### src/rtl/load_store_unit_pkg.sv
// Shared types for the load/store stage: data word, access size and LSU state.
package base;

    typedef logic [31:0] word;

    typedef enum logic [1:0] {
        SIZE_BYTE = 2'd0,
        SIZE_HALF = 2'd1,
        SIZE_WORD = 2'd2
    } mem_size;

    typedef enum logic {
        IDLE = 1'b0,
        WAIT = 1'b1
    } lsu_state;

    // Size code 3 falls through to the word case.
    function automatic logic [3:0] laneEnable(input logic [1:0] sz, input logic [1:0] off);
        case (sz)
            SIZE_BYTE: laneEnable = 4'b0001 << off;
            SIZE_HALF: laneEnable = off[1] ? 4'b1100 : 4'b0011;
            default:   laneEnable = 4'b1111;
        endcase
    endfunction

    function automatic word laneReplicate(input logic [1:0] sz, input word sd);
        case (sz)
            SIZE_BYTE: laneReplicate = {4{sd[7:0]}};
            SIZE_HALF: laneReplicate = {2{sd[15:0]}};
            default:   laneReplicate = sd;
        endcase
    endfunction

endpackage

### src/rtl/load_store_unit_load_align_extend.sv
// Load lane select plus sign/zero extension of the returned memory word.
module load_align_extend
    import base::*;
(
    input  logic [31:0] memRData,
    input  logic [1:0]  offset,
    input  logic [1:0]  size,
    input  logic        isUnsigned,
    output logic [31:0] loadData
);

    logic [7:0]  laneByte;
    logic [15:0] laneHalf;

    always_comb begin
        case (offset)
            2'd0:    laneByte = memRData[7:0];
            2'd1:    laneByte = memRData[15:8];
            2'd2:    laneByte = memRData[23:16];
            default: laneByte = memRData[31:24];
        endcase
        laneHalf = offset[1] ? memRData[31:16] : memRData[15:0];

        case (size)
            SIZE_BYTE: loadData = {{24{~isUnsigned & laneByte[7]}}, laneByte};
            SIZE_HALF: loadData = {{16{~isUnsigned & laneHalf[15]}}, laneHalf};
            default:   loadData = memRData;
        endcase
    end

endmodule

### src/rtl/load_store_unit.sv
// Data-memory access stage: one transaction per load/store, stalls until ack.
// Define LSU_MISALIGN_TRAP_EN to reject misaligned accesses via the misaligned output.
module load_store_unit
    import base::*;
#(
    parameter int ADDR_W = 32,
    parameter int DATA_W = 32
) (
    input  logic              clk,
    input  logic              rst,
    input  logic              isLoad,
    input  logic              isStore,
    input  logic [1:0]        size,
    input  logic              isUnsigned,
    input  logic [ADDR_W-1:0] addr,
    input  logic [DATA_W-1:0] storeData,
    output logic              memReq,
    output logic              memWe,
    output logic [ADDR_W-1:0] memAddr,
    output logic [DATA_W-1:0] memWData,
    output logic [3:0]        memByteEn,
    input  logic [DATA_W-1:0] memRData,
    input  logic              memAck,
    output logic              stall,
    output logic              loadResultAvail,
`ifdef LSU_MISALIGN_TRAP_EN
    output logic              misaligned,
`endif
    output logic [DATA_W-1:0] loadData
);

    lsu_state          state;
    logic [1:0]        savedOff;
    logic [1:0]        savedSize;
    logic              savedUns;
    logic              savedLoad;
    logic [ADDR_W-1:0] savedAddr;
    logic              savedWe;
    logic [DATA_W-1:0] savedWData;
    logic [3:0]        savedBe;
    logic              access;
    logic [DATA_W-1:0] alignedData;

`ifdef LSU_MISALIGN_TRAP_EN
    logic misAccess;
    assign misAccess  = ((size == SIZE_HALF) && addr[0]) || (size[1] && (addr[1:0] != 2'b00));
    assign access     = (isLoad | isStore) & ~misAccess;
    assign misaligned = ~rst && (state == IDLE) && (isLoad | isStore) && misAccess;
`else
    assign access = isLoad | isStore;
`endif

    always_ff @(posedge clk) begin
        if (rst) begin
            state      <= IDLE;
            savedOff   <= '0;
            savedSize  <= '0;
            savedUns   <= 1'b0;
            savedLoad  <= 1'b0;
            savedAddr  <= '0;
            savedWe    <= 1'b0;
            savedWData <= '0;
            savedBe    <= '0;
        end else begin
            case (state)
                IDLE: if (access) begin
                    state      <= WAIT;
                    savedOff   <= addr[1:0];
                    savedSize  <= size;
                    savedUns   <= isUnsigned;
                    savedLoad  <= isLoad;
                    savedAddr  <= {addr[ADDR_W-1:2], 2'b00};
                    savedWe    <= isStore;
                    savedWData <= laneReplicate(size, storeData);
                    savedBe    <= laneEnable(size, addr[1:0]);
                end
                default: if (memAck) state <= IDLE;
            endcase
        end
    end

    // Outputs are gated by rst so an in-flight request drops in the reset cycle itself.
    always_comb begin
        memReq          = 1'b0;
        memWe           = 1'b0;
        memAddr         = '0;
        memWData        = '0;
        memByteEn       = '0;
        stall           = 1'b0;
        loadResultAvail = 1'b0;
        if (!rst) begin
            if (state == IDLE) begin
                if (access) begin
                    memReq    = 1'b1;
                    memWe     = isStore;
                    memAddr   = {addr[ADDR_W-1:2], 2'b00};
                    memWData  = laneReplicate(size, storeData);
                    memByteEn = laneEnable(size, addr[1:0]);
                    stall     = 1'b1;
                end
            end else begin
                memReq          = 1'b1;
                memWe           = savedWe;
                memAddr         = savedAddr;
                memWData        = savedWData;
                memByteEn       = savedBe;
                stall           = ~memAck;
                loadResultAvail = memAck & savedLoad;
            end
        end
    end

    load_align_extend u_align (
        .memRData   (memRData),
        .offset     (savedOff),
        .size       (savedSize),
        .isUnsigned (savedUns),
        .loadData   (alignedData)
    );

    assign loadData = loadResultAvail ? alignedData : '0;

endmodule

### config.mk
export PLATFORM = asap7
export DESIGN_NAME = load_store_unit
export DESIGN_NICKNAME = d
export VERILOG_FILES = /design/src/rtl/load_store_unit_pkg.sv /design/src/rtl/load_store_unit_load_align_extend.sv /design/src/rtl/load_store_unit.sv
export SDC_FILE = /design/constraint.sdc
export NUM_CORES = 1
export LEC_CHECK = 0
export BUFFER_PORTS_ARGS = -buffer_cell BUFx2_ASAP7_75t_R
export CORE_ASPECT_RATIO = 1.25
export CORE_MARGIN = 1
export CORE_UTILIZATION = 55
export CORNER = BC
export DETAILED_ROUTE_END_ITERATION = 6
export PLACE_DENSITY = 0.89
export REMOVE_ABC_BUFFERS = 1
export SLEW_MARGIN = 10
export SYNTH_ARGS = -nofsm -noshare
export SYNTH_HDL_FRONTEND = slang
export SYNTH_SLANG_ARGS = --single-unit
### constraint.sdc
# times in ps, capacitances in fF
create_clock -name clk -period 410 [get_ports clk]
set_input_delay 41 -clock clk [delete_from_list [all_inputs] [get_ports clk]]
set_output_delay 41 -clock clk [all_outputs]
set_load 0.5 [all_outputs]
# After elaboration in Yosys (flattened, before gate mapping)
# Cells that the tools add are included.
[word_totals] out_inout_bits=104 register_bits=74 wordCells=53
[classes] n_eq_ne=4 n_mux=28 shifts=1 n_bitwise=7 reduce_logical=4
[op_table] cell="$mux W32" count=7
[op_table] cell="$pmux W32 S2" count=2
[op_table] cell="$pmux W8 S3" count=1
[op_table] cell="$mux W16" count=1
[op_table] cell="$mux W4" count=4
[op_table] cell="$mux W1" count=12
[op_table] cell="$pmux W4 S2" count=1
[op_table] cell="$eq A2 B1 Y1 const B" count=3
[op_table] cell="$logic_not A2 Y1" count=3
[op_table] cell="$shl A1 B2 Y4 const A" count=1
[op_table] cell="$and A1 B1 Y1" count=3
[op_table] cell="$not A1 Y1" count=3
[op_table] cell="$eq A2 B2 Y1 const B" count=1
[op_table] cell="$reduce_and A2 Y1" count=1
[op_table] cell="$or A1 B1 Y1" count=1

# Longest topological paths before layout
# Gate-level depths: netlist of the first run.
[logic_depth] word_depth=5 depth_mapped=7

# By module
# A second synthesis of the first run with hierarchy kept.
[hier_totals] cells_unflattened=576 hier_area_um2=71.136
[modules_own_cells] mod="load_store_unit" instances=1 area_per_inst_um2=57.343 cells_per_inst=452 seq_area_each_um2=21.578
[modules_own_cells] mod="load_align_extend" instances=1 area_per_inst_um2=13.793 cells_per_inst=124 seq_area_each_um2=0.000

# Worst setup path before layout of the first run
# No wires, ideal clock.
[synth_timing] kind="reg2out" start="register savedOff[1]" end="output loadData[21]" required_ps=369.0 slack_ps=210.4 path_stages_with_launch=7 t_arrival_ps=158.6 path_cell_list="DFFHQNx1 > AND2x2 > AO21x1 > AND4x1 > BUFx3 > BUFx3 > OA31x2"
[synth_between] elab_chain_len=5
[synth_lines] item="start: declaration" line_no="load_store_unit.sv:33" text="logic [1:0] savedOff;"
[synth_lines] item="start signal: assignment" line_no="load_store_unit.sv:68" text="savedOff <= addr[1:0];"
[synth_lines] item="$eq A2 B2 Y1 (tied with other cells)" line_no="load_store_unit_load_align_extend.sv:16" text="case (offset)"
[synth_lines] item="$pmux W8 S3" line_no="load_store_unit_load_align_extend.sv:16"
[synth_lines] item="$and A1 B1 Y1" line_no="load_store_unit_load_align_extend.sv:25" text="SIZE_BYTE: loadData = {{24{~isUnsigned & laneByte[7]}}, laneByte};"
[synth_lines] item="$pmux W32 S2 *" line_no="load_store_unit_load_align_extend.sv:24" text="case (size)"
[synth_lines] item="$mux W32 *" line_no="load_store_unit.sv:121" text="assign loadData = loadResultAvail ? alignedData : '0;"
[synth_lines] item="end: declaration" line_no="load_store_unit.sv:29" text="output logic [DATA_W-1:0] loadData"
# Every way passes the cells marked *; elsewhere a longest branch is shown, timed or not.

# Final worst setup path of the first run
[layout_timing] start="register state" end="output loadData[18]"
[layout_between] elab_chain_len=3
[layout_lines] item="start: declaration" line_no="load_store_unit.sv:32" text="lsu_state state;"
[layout_lines] item="start signal: assignment" line_no="load_store_unit.sv:55" text="state <= IDLE;"
[layout_lines] item="start signal: assignment" line_no="load_store_unit.sv:67" text="state <= WAIT;"
[layout_lines] item="start signal: assignment" line_no="load_store_unit.sv:77" text="default: if (memAck) state <= IDLE;"
[layout_lines] item="$mux W1" line_no="load_store_unit.sv:92" text="if (state == IDLE) begin"
[layout_lines] item="$mux W1" line_no="load_store_unit.sv:91" text="if (!rst) begin"
[layout_lines] item="$mux W32" line_no="load_store_unit.sv:121"
# Every way passes these cells.

==> results.md, run 1 <==
* Die height at around 15 um
* Top_reg_cell synth: DFFHQNx1
* Post-synthesis sequential area ratio at between 30 and 40%
* DR pass1 iterations at 4
* Slew headroom at between 50 and 60%
* N_diodes at 0
* Max H-tree Level at 3
* Initial Utilization at a little under three fifths
* Post-synth top cells: DFFHQNx1 (74), INVx1 (55), OAI21x1 (55), BUFx2 (48), AO32x1 (45)
* Post-synthesis compound-gate area fraction at between 40% and 50%
* Adder-Cell Fraction of Synth Area at 0%
* Gr usage total at ~11%
* Fin area at 85.1 um^2
* ANT nets after route at 0
* Max VDD drop at ~2900 uV
* DR DRC count at 0
* M3 usage at 23.6%
* Full die area at about 180 um^2
* Total CTS buffers at 9
* Per-cell routed wire length at just over 2 um
* Clk_skew at roughly 2.2 ps
* Crit. End Element: output pin
* Via density at 7.35
* Dpl cell area at slightly above 80 um^2
* IO Port Bufs at 205
* GRT overflow at 0
* Routed wire length at between 1500 and 2000 um
* Critical path class: reg -> out
* CP required at between 300 and 400 ps
* Inst Count DP at around 800
* Worst Hold Class: in -> reg
* Boundary Pins at 208
* Post-DP HPWL at roughly 1300 um
* Slew @ Worst Pin at ~150 ps
* Pwr/cell area at approximately 8500 nW/um^2
* Fill count at about 650
* Most common cell in the synthesized netlist: DFFHQNx1
* Type of origin of the critical path: flop
* CTS Sinks at 74
* Hold-fix buffers, CTS at 0
* Fraction of the mapped netlist area in simple logic gates at about 14%
* Asr flop ratio synth at 0%
* M2 usage at a little over a fifth
* Worst-Skew Late Latency at around 46 ps
* M4 global-route usage at 3.85%
* Vias in the first global route at about 5700
* Row count at 46
* RSZ-0062 raised after global routing: false
* Share of cells above drive strength 1 at between 40% and 50%
* Final worst slack at between 60 and 70 ps
* Tmin final at ~340 ps
* Die X at roughly 12 um
* Resized cells post-CTS at 0
* Synth unique cells at 29
* Yosys reg bits at between 70 and 80
* Ranking of synthesized cells by area: DFFHQNx1 (31%), OAI21x1 (9.2%), AO22x1 (8.2%), AO32x1 (7.5%), OA31x2 (6.6%)
* Yosys top cell area share at between 30% and 40%
* Largest family of logic cells by synthesized area: compound AO/OA/AOI/OAI gates
* Busiest grt layer: M3
* First-pass GRT wire length at roughly 2600 um
* WP data arrival at slightly above 300 ps
* CTS tree: done
* Setup TNS at 0 ps
* Final Max Tran Viols at 0
* Global placement routability congestion at ~0.57
* FMAX at between 2000 and 3000 MHz
* CTS Root Buffer Type: BUFx4
* Core Region at approximately 120 um^2
* # setup viols final at 0
* Leak pwr at 50.1 nW
* Outcome: finished clean
* Syn_area_per_cell at between 0.1 and 0.15 um^2
* Post CTS Setup Buffer Count at 0
* Synth warn at 1
* Yosys top cell by area: DFFHQNx1
* Layout area overhead at 21.5%
* Clk buf depth at 2
* Routed vias at 5959
* Post-Syn Area at ~70 um^2
* Place WS at roughly 120 ps
* DR iter-0 viols at about 120
* Critical-path maximum fanout at 42
* Maximum Capacitance Violations at 0
* Largest net degree at the start of global routing at 64
* Non-filler cells in the finished layout at between 800 and 900
* Xor/xnor cell area share of the yosys netlist at 0%
* Worst-path clk slew at 20 ps
* Fin. Hold Viols at 0
* Nets at between 800 and 900
* Tcrit/Tclk final at a little over four fifths
* Gate Count Post-Synth at 554
==> state kept, by name, indices dropped and copies added (netlist names) <==
signal / cells
savedAddr: 30
savedBe: 4
savedWe: 1
savedSize: 2
savedLoad: 1
savedWData: 32
savedOff: 2
state: 1
savedUns: 1
==> routing by layer <==
metal	wire [um]	vias up
M3	833	468
M2	542	3056
M7	0	-
M6	0	0
M5	109	0
M1	-	2327
M4	183	108
==> where the power goes <==
group          switching, W  internal, W  total [W]
clock network     0.0000982     0.000116   0.000214
registers         0.0000164     0.000301   0.000317
logic              0.000100    0.0000946   0.000195
==> path summary, 6_finish.rpt <==
| path | startpoint | endpoint | slack (ps) | cells past startpoint |
|---|---|---|---|---|
| setup / recovery | state$_SDFF_PP0_ | loadData[18] | 66 | 4 |
| hold / removal | addr[11] | savedAddr[11]$_SDFFE_PP0P_ | 6 | 2 |
| setup reg to reg | state$_SDFF_PP0_ | savedAddr[31]$_SDFFE_PP0P_ | 169 | 4 |
| hold reg to reg | savedWData[10]$_SDFFE_PP0P_ | savedWData[10]$_SDFFE_PP0P_ | 37 | 1 |
==> placed cells by master (no fill, tap or decap) <==
cell type | netlist | routed
AO211x2 | 1 | 1
AO21x1 | 31 | 31
INVx1 | 55 | 55
OAI21x1 | 55 | 55
TIELOx1 | 1 | 2
AO22x1 | 44 | 44
AND4x1 | 7 | 7
AND2x4 | 1 | 1
NAND2x1 | 26 | 26
NOR2x1 | 11 | 11
AND2x2 | 40 | 40
NOR2x2 | 1 | 1
AO32x1 | 45 | 45
DFFHQNx1 | 74 | 74
BUFx4 | 0 | 9
OA21x2 | 42 | 42
BUFx6f | 2 | 1
INVx5 | 0 | 1
OA31x2 | 21 | 21
BUFx24 | 0 | 1
AND3x1 | 9 | 9
BUFx3 | 6 | 1
NAND2x2 | 1 | 1
INVx4 | 1 | 1
BUFx4f | 0 | 2
BUFx2 | 48 | 205
OR3x1 | 9 | 9
OA211x2 | 10 | 10
OR2x2 | 2 | 2
INVx2 | 3 | 3
BUFx12 | 0 | 1
AO221x1 | 5 | 5
INVx3 | 1 | 2
==> stage by stage <==
| stage | hold slack [ps] | total power, W | utilization (%) |
|---|---|---|---|
| after floorplan | 36.2 | 0.000451 | - |
| after global placement | 36.8 | 0.000517 | 66.6 |
| after detailed placement | 37.2 | 0.000520 | 66.6 |
| after CTS | 5.94 | 0.000726 | 68.2 |
| after global routing | 3.30 | 0.000744 | 68.2 |
| final | 5.70 | 0.000726 | 68.2 |
==> critical path, cell delays in order (launching register included) <==
cell and delay [ps]:
DFFHQNx1 56, INVx2 49, AND4x1 91, OA31x2 37, BUFx2 13
==> cells by family after synthesis <==
| logic type | Yosys count |
|---|---|
| flip-flops | 74 |
| AO/OA/AOI/OAI | 254 |
| buffers and inverters | 118 |
| other | 1 |
| AND/OR/NAND/NOR | 107 |
==> final cells by class <==
type / instances / area (um^2) / area share, %
repair buffers: 207 / 15.2 / 17.8
multi-input cells: 361 / 40.8 / 48.0
clock buffers: 13 / 1.82 / 2.14
well taps: 92 / 2.68 / 3.15
clock inverters: 2 / 0.175 / 0.206
flip-flops and latches: 74 / 21.6 / 25.4
tie cells: 2 / 0.0875 / 0.103
inverters: 60 / 2.74 / 3.22
No activity file was read; power rests on OpenSTA's default activity.
==> run 2: changes to the inputs <==
Settings changed: ABC_AREA set to 1, CORE_UTILIZATION 55 to 51, PLACE_DENSITY 0.89 to 0.84.
Clock period 410 ps to 321 ps, I/O delays scaled along.
==> run 2 against run 1 <==
Critical path depth grew 3. Clock power grew 43%. Sequential share of layout area shrank 0.97 points. Setup slack got worse by 47 ps. Global-route usage grew 0.58 points. Combinational power increased by 58%. Die area grew 4.7%. Utilization down 0.61 points. Design area up 4.0%. Clock-buffer cell count down 2. Final cell count increased by 11%. Critical endpoint is now memWData[9].
==> results.md, run 2 <==
* Outcome: finished clean (unchanged)
* Type of origin of the critical path: flop (unchanged)
* Busiest grt layer: M3 (unchanged)
* Die height at 15.0 um (was 14.6 um)
* Top flop regs: savedWData: 32 flops, savedAddr: 30 flops, savedBe: 4 flops (unchanged)
* Fin. Hold Viols at 0 (unchanged)
* Yosys top cell by area: DFFHQNx1 (unchanged)
* Core Region at 131 um^2 (was 125 um^2)
* Yosys top cell area share at 31.5% (was 30.8%)
* Die X at 12.4 um (was 12.1 um)
* Crit. End Element: output pin (unchanged)
* Fill count at 656 (was 651)
* Critical-path maximum fanout at 55 (was 42)
* Critical path's top delay family: simple AND/OR/NAND/NOR gates (unchanged)
* Post-DP HPWL at 1390 um (was 1270 um)
* Post-synth top cells: INVx1 (92), DFFHQNx1 (74), AO21x1 (68), AO22x1 (60) (was DFFHQNx1 (74), INVx1 (55), OAI21x1 (55), BUFx2 (48), AO32x1 (45))
* FMAX at ~3300 MHz
* ANT nets after route at 0 (unchanged)
* CTS tree: done (unchanged)
* Slew headroom at 62.5% (was 53.0%)
* Boundary Pins at 208 (unchanged)
* Max H-tree Level at 3 (unchanged)
* CP dominant cell by count: NOR2x1
* Per-cell routed wire length at 2.05 um (was 2.06 um)
* Layout area overhead at 29.1% (was 21.5%)
* First-pass GRT wire length at 2880 um (was 2630 um)
* M4 global-route usage at 6.52% (was 3.85%)
* Maximum Capacitance Violations at 0 (unchanged)
* Post-Syn Area at 68.5 um^2 (was 70.0 um^2)
* # setup viols final at 0 (unchanged)
* Top_reg_cell synth: DFFHQNx1 (unchanged)
* DR pass1 iterations at 4 (unchanged)
* Syn_area_per_cell at 0.118 um^2 (was 0.126 um^2)
* M3 usage at 23.8% (was 23.6%)
* Post-synthesis sequential area ratio at 31.5% (was 30.8%)
* GRT overflow at 0 (unchanged)
* Largest Register: savedWData (unchanged)
* Nets at 905 (was 819)
* Leak pwr at 51.6 nW (was 50.1 nW)
* Max reg flops at 32 (unchanged)
* DR DRC count at 0 (unchanged)
* CP required at 289 ps (was 369 ps)
* Row count at 47 (was 46)
* Clk buf depth at 2 (unchanged)
* Critical path, cell by cell: INVx1, NOR2x1, AND2x4, INVx2, NOR2x1, AO21x1, BUFx2 (was INVx2, AND4x1, OA31x2, BUFx2)
* Max VDD drop at 4810 uV (was 2950 uV)
* Critical path class: reg -> out (unchanged)
* Synth warn at 1 (unchanged)
* Gr usage total at 11.8% (was 11.3%)
* CTS Sinks at 74 (unchanged)
* Worst hold margin at 2.31 ps (was 5.70 ps)
* Full die area at 185 um^2 (was 177 um^2)
* Worst-path clk slew at 21 ps (was 20 ps)
* Tcrit/Tclk final at 94.0%
* Yosys reg bits at 74 (unchanged)
* Synth unique cells at 23 (was 29)
* Share of cells above drive strength 1 at 38.6% (was 48.1%)
* Via density at 7.11 (was 7.35)
* Clk_skew at 3.66 ps (was 2.17 ps)
* Final Max Tran Viols at 0 (unchanged)
* CTS Root Buffer Type: BUFx4 (unchanged)
* Routed vias at 6401 (was 5959)
* Tmin final at 302 ps
* Ranking of synthesized cells by area: DFFHQNx1 (31%), AO22x1 (11%), AO21x1 (8.7%), AO32x1 (6.3%), OAI21x1 (6.0%) (was DFFHQNx1 (31%), OAI21x1 (9.2%), AO22x1 (8.2%), AO32x1 (7.5%), OA31x2 (6.6%))
* Gate Count Post-Synth at 583 (was 554)
* Routed wire length at 1840 um (was 1670 um)
* WP data arrival at 270 ps (was 303 ps)
* Total CTS buffers at 9 (unchanged)
* Initial Utilization at 52.4% (was 56.1%)
* Largest net degree at the start of global routing at 56 (was 64)
* Critical path's slowest cell: DFFHQNx1 (was AND4x1)
* M2 usage at 23.5% (was 21.7%)
* RSZ-0062 raised after global routing: false (unchanged)
* Worst Hold Class: in -> reg (unchanged)
* Global placement routability congestion at 0.571 (was 0.567)
* Pwr/cell area at 11600 nW/um^2 (was 8540 nW/um^2)
* Post-layout util at 67.6% (was 68.2%)
* DR iter-0 viols at 76 (was 119)
* Most common cell in the synthesized netlist: INVx1 (was DFFHQNx1)
* Slew @ Worst Pin at 120 ps (was 151 ps)
* Worst-Skew Late Latency at 48 ps (was 46 ps)
* N_diodes at 0 (unchanged)
* Most common cell after layout, fill and taps aside: BUFx2 (unchanged)
* CP bufs+invs at 3 (was 2)
* Commonest cells after routing, fill and taps aside: BUFx2 (245), INVx1 (92), DFFHQNx1 (74) (was BUFx2 (205), DFFHQNx1 (74), INVx1 (55), OAI21x1 (55), AO32x1 (45))
* Asr flop ratio synth at 0% (unchanged)
* Vias in the first global route at 6146 (was 5680)
* IO Port Bufs at 205 (unchanged)
* Max incr delay on CP at 50 ps (was 91 ps)
[run 2: cell count changes after synthesis, sizes merged, moves of 13 or more]
cell | previous run | this run
AND2 | 41 | 23
AO21 | 31 | 68
AO22 | 44 | 60
AOI21 | 0 | 34
AOI22 | 0 | 13
INV | 60 | 94
NAND2 | 27 | 40
NOR2 | 12 | 29
OA21 | 42 | 14
OA31 | 21 | 0
OAI21 | 55 | 35
[run 2: report_power, final]
| group | total (W) | internal (W) | switching [W] | leakage (nW) |
|---|---|---|---|---|
| Sequential | 0.000407 | 0.000390 | 0.0000169 | 12.0 |
| Combinational | 0.000309 | 0.000141 | 0.000168 | 37.6 |
| Clock | 0.000305 | 0.000161 | 0.000144 | 1.97 |
| Total | 0.00102 | 0.000693 | 0.000328 | 51.6 |
[run 2: final timing paths]
path	endpoint	slack (ps)	from	cells past startpoint
min	savedWData[4]$_SDFFE_PP0P_	2	storeData[4]	2
max	memWData[9]	19	state$_SDFF_PP0_	7
max reg2reg	savedWData[3]$_SDFFE_PP0P_	111	state$_SDFF_PP0_	5
min reg2reg	savedWData[25]$_SDFFE_PP0P_	37	savedWData[25]$_SDFFE_PP0P_	1
[run 2: final cells by class]
type | instances | area (um^2) | share of cell area [%]
Timing Repair Buffer | 253 | 18.6 | 21.1
Inverter | 94 | 4.18 | 4.73
Tap cell | 94 | 2.74 | 3.10
Tie cell | 2 | 0.0875 | 0.0989
Multi-Input combinational cell | 367 | 39.0 | 44.0
Clock inverter | 5 | 0.481 | 0.544
Sequential cell | 74 | 21.6 | 24.4
Clock buffer | 11 | 1.79 | 2.03
[run 2: cell families after synthesis]
group	after synthesis	share of synthesized area [%]
buffers and inverters	141	11.6
DFF	74	31.5
other	1	0.0638
AOI/OAI and AO/OA	261	43.1
and+or+nand+nor	106	13.8
[run 2: metal layers]
layer  routed length, um  part of all wire (%)
M2                   565                    31
M3                   880                    48
M4                   307                    17
M5                    90                   4.9
M6                     0                     0
M7                     0                     0
[run 2: metrics by stage]
stage          setup slack, ps  TNS [ps]  std cells  instance area [um^2]  power [W]
6_report                  19.2         0        900                  88.4    0.00102
5_1_grt                   7.08         0        900                  88.4    0.00105
4_1_cts                   1.11         0        897                  88.2    0.00102
3_5_place_dp              54.3         0        843                  83.1   0.000713
3_3_place_gp              61.2         0        843                  83.1   0.000708
2_1_floorplan            -41.8      -480        537                  64.8   0.000613
[run 2: worst reg2reg max path, delay by kind of cell (launching register included)]
family,cells,stage delay [ps]
DFF,1,50
AOI/OAI and AO/OA,1,41
and+or+nand+nor,2,50
buffers and inverters,2,60
[run 2: timing repair]
item                                   CTS  global route
setup endpoints to repair                0            16
endpoints found under the hold margin   38             2
setup buffers                            0             1
gates resized for setup                  0             0
hold buffers                            38             2
==> run 3: changes to the inputs <==
Settings changed: CELL_PAD_IN_SITES_DETAIL_PLACEMENT set to 1, CELL_PAD_IN_SITES_GLOBAL_PLACEMENT set to 2, CORE_MARGIN 1 to 1.5, CORE_UTILIZATION 51 to 30, PLACE_DENSITY 0.84 to 0.83.
==> run 3 against run 2 <==
Total power increased by 0.25%. Via count decreased by 1.9%. Utilization decreased by 28 points. Setup slack got worse by 0.19 ps. Final cell count increased by 3.7%. Sequential share of layout area decreased by 0.34 points. Global-route usage decreased by 3.8 points. Clock skew decreased by 0.47 ps. First-iteration DRC count increased by 82%. Wire length increased by 21%. Clock power decreased by 1%. Combinational power increased by 2%. Critical path type unchanged. Critical endpoint is now loadData[1].
==> results.md, run 3 (synthesized netlist as in run 2, its figures left out) <==
* Outcome: finished clean (unchanged)
* Largest net degree at the start of global routing at 60 (was 56)
* Inst Count DP at 874 (was 843)
* Core Region at 226 um^2 (was 131 um^2)
* Slew headroom at 63.5% (was 62.5%)
* DR DRC count at 0 (unchanged)
* GRT overflow at 0 (unchanged)
* Vias in the first global route at 6160 (was 6146)
* Worst Hold Class: in -> reg (unchanged)
* DR iter-0 viols at 138 (was 76)
* Tmin final at 302 ps (about the same)
* WP data arrival at 270 ps (about the same)
* CTS Root Buffer Type: BUFx4 (unchanged)
* Clk buf depth at 2 (unchanged)
* Crit. End Element: output pin (unchanged)
* Initial Utilization at 30.3% (was 52.4%)
* FMAX at 3310 MHz (about the same)
* Total CTS buffers at 9 (unchanged)
* Nets at 908 (was 905)
* Die X at 16.5 um (was 12.4 um)
* Max VDD drop at 2620 uV (was 4810 uV)
* Die height at 19.9 um (was 15.0 um)
* Worst-path clk slew at 20 ps (was 21 ps)
* Full die area at 329 um^2 (was 185 um^2)
* Reg power frac at 39.8% (was 39.9%)
* Non-filler cells in the finished layout at 933 (was 900)
* Routed wire length at 2230 um (was 1840 um)
* N_diodes at 0 (unchanged)
* Pint at 0.000700 W (was 0.000693 W)
* CTS tree: done (unchanged)
* Clk pwr share at 29.4% (was 29.9%)
* Largest Register: savedWData (unchanged)
* CP required at 289 ps (about the same)
* First-pass GRT wire length at 3340 um (was 2880 um)
* Row count at 62 (was 47)
* Tcrit/Tclk final at 94.1% (was 94.0%)
* Max H-tree Level at 3 (unchanged)
* Maximum Capacitance Violations at 0 (unchanged)
* Post-DP HPWL at 1730 um (was 1390 um)
* Top flop regs: savedWData: 32 flops, savedAddr: 30 flops, savedBe: 4 flops (unchanged)
* RSZ-0062 raised after global routing: false (unchanged)
* IO Port Bufs at 205 (unchanged)
* Place WS at 42.7 ps (was 54.3 ps)
* Final worst slack at 19.1 ps (was 19.2 ps)
* ANT nets after route at 0 (unchanged)
* Commonest cells after routing, fill and taps aside: BUFx2 (246), INVx1 (91), DFFHQNx1 (74) (was BUFx2 (245), INVx1 (92), DFFHQNx1 (74))
* Critical-path maximum fanout at 17 (was 55)
* Type of origin of the critical path: flop (unchanged)
* Layout area overhead at 30.9% (was 29.1%)
* Switching portion of total power at 31.6% (was 32.1%)
* Share of cells above drive strength 1 at 38.9% (was 38.6%)
* Per-cell routed wire length at 2.39 um (was 2.05 um)
* # setup viols final at 0 (unchanged)
* Clk_skew at 3.19 ps (was 3.66 ps)
* Net Sw Power at 0.000324 W (was 0.000328 W)
* Via density at 6.73 (was 7.11)
* Gr usage total at 8.04% (was 11.8%)
* Final Max Tran Viols at 0 (unchanged)
* Pwr/cell area at 11400 nW/um^2 (was 11600 nW/um^2)
* CTS Sinks at 74 (unchanged)
* Fin. Hold Viols at 0 (unchanged)
* Pwr Total at 0.00102 W (about the same)
* Max reg flops at 32 (unchanged)
* Gate power share at 30.8% (was 30.3%)
* Critical path class: reg -> out (unchanged)
* Global placement routability congestion at 0.591 (was 0.571)
* Boundary Pins at 208 (unchanged)
* Leak pwr at 52.1 nW (was 51.6 nW)
* Slew @ Worst Pin at 117 ps (was 120 ps)
* Most common cell after layout, fill and taps aside: BUFx2 (unchanged)
* Routed vias at 6278 (was 6401)
* Worst-Skew Late Latency at 47 ps (was 48 ps)
* DR pass1 iterations at 4 (unchanged)
* Worst hold margin at 5.87 ps (was 2.31 ps)
run 3: power by group through the flow:
stage          Clock, W  Sequential, W  Combinational [W]
2_1_floorplan         0       0.000419           0.000194
3_3_place_gp          0       0.000420           0.000295
3_5_place_dp          0       0.000420           0.000299
4_1_cts        0.000305       0.000408           0.000310
5_1_grt        0.000314       0.000409           0.000332
6_report       0.000301       0.000407           0.000316
run 3: metrics by stage:
stage / setup TNS, ps / utilization (%) / cell area [um^2]
2_1_floorplan: -480 / - / 64.8
3_3_place_gp: 0 / 37.3 / 84.2
3_5_place_dp: 0 / 37.3 / 84.2
4_1_cts: 0 / 39.5 / 89.2
5_1_grt: 0 / 39.7 / 89.7
6_report: 0 / 39.7 / 89.7
run 3: critical path, cell delays in order (launching register included):
cell	delay, ps
DFFHQNx1	77
INVx1	24
BUFx3	26
AND3x1	47
AOI22x1	14
AOI21x1	12
BUFx2	17
run 3: area by class of cell:
| cell class | instances | area (um^2) |
|---|---|---|
| Clock inverter | 4 | 0.321 |
| Clock buffer | 12 | 1.91 |
| Multi-Input combinational cell | 367 | 39.0 |
| Fill cell | 1492 | 136 |
| Timing Repair Buffer | 256 | 19.0 |
| Inverter | 94 | 4.20 |
| Sequential cell | 74 | 21.6 |
| Tie cell | 2 | 0.0875 |
| Tap cell | 124 | 3.62 |
run 3: final timing paths:
check        cells after the start                        start                     endpoint  slack, ps
min                              3                       memAck             state$_SDFF_PP0_          6
min reg2reg                      1  savedWData[29]$_SDFFE_PP0P_  savedWData[29]$_SDFFE_PP0P_         37
max reg2reg                      6             state$_SDFF_PP0_   savedWData[3]$_SDFFE_PP0P_         98
max                              6     savedOff[1]$_SDFFE_PP0P_                  loadData[1]         19
run 3: routing by layer:
layer | track usage (%) | routed length, um | vias up
M1 | - | - | 2470
M2 | 16.3 | 824 | 3341
M3 | 15.7 | 1000 | 388
M4 | 5.85 | 347 | 77
M5 | 1.51 | 56 | 2
M6 | 0 | 0 | 0
M7 | 0 | 0 | -
run 3: repair_timing:
item | CTS | global route
hold buffers | 38 | 3
setup buffers | 0 | 2
pin swaps | 1 | 1
endpoints found under the hold margin | 38 | 3
endpoints found under the setup margin | 1 | 17
gates resized for setup | 0 | 1
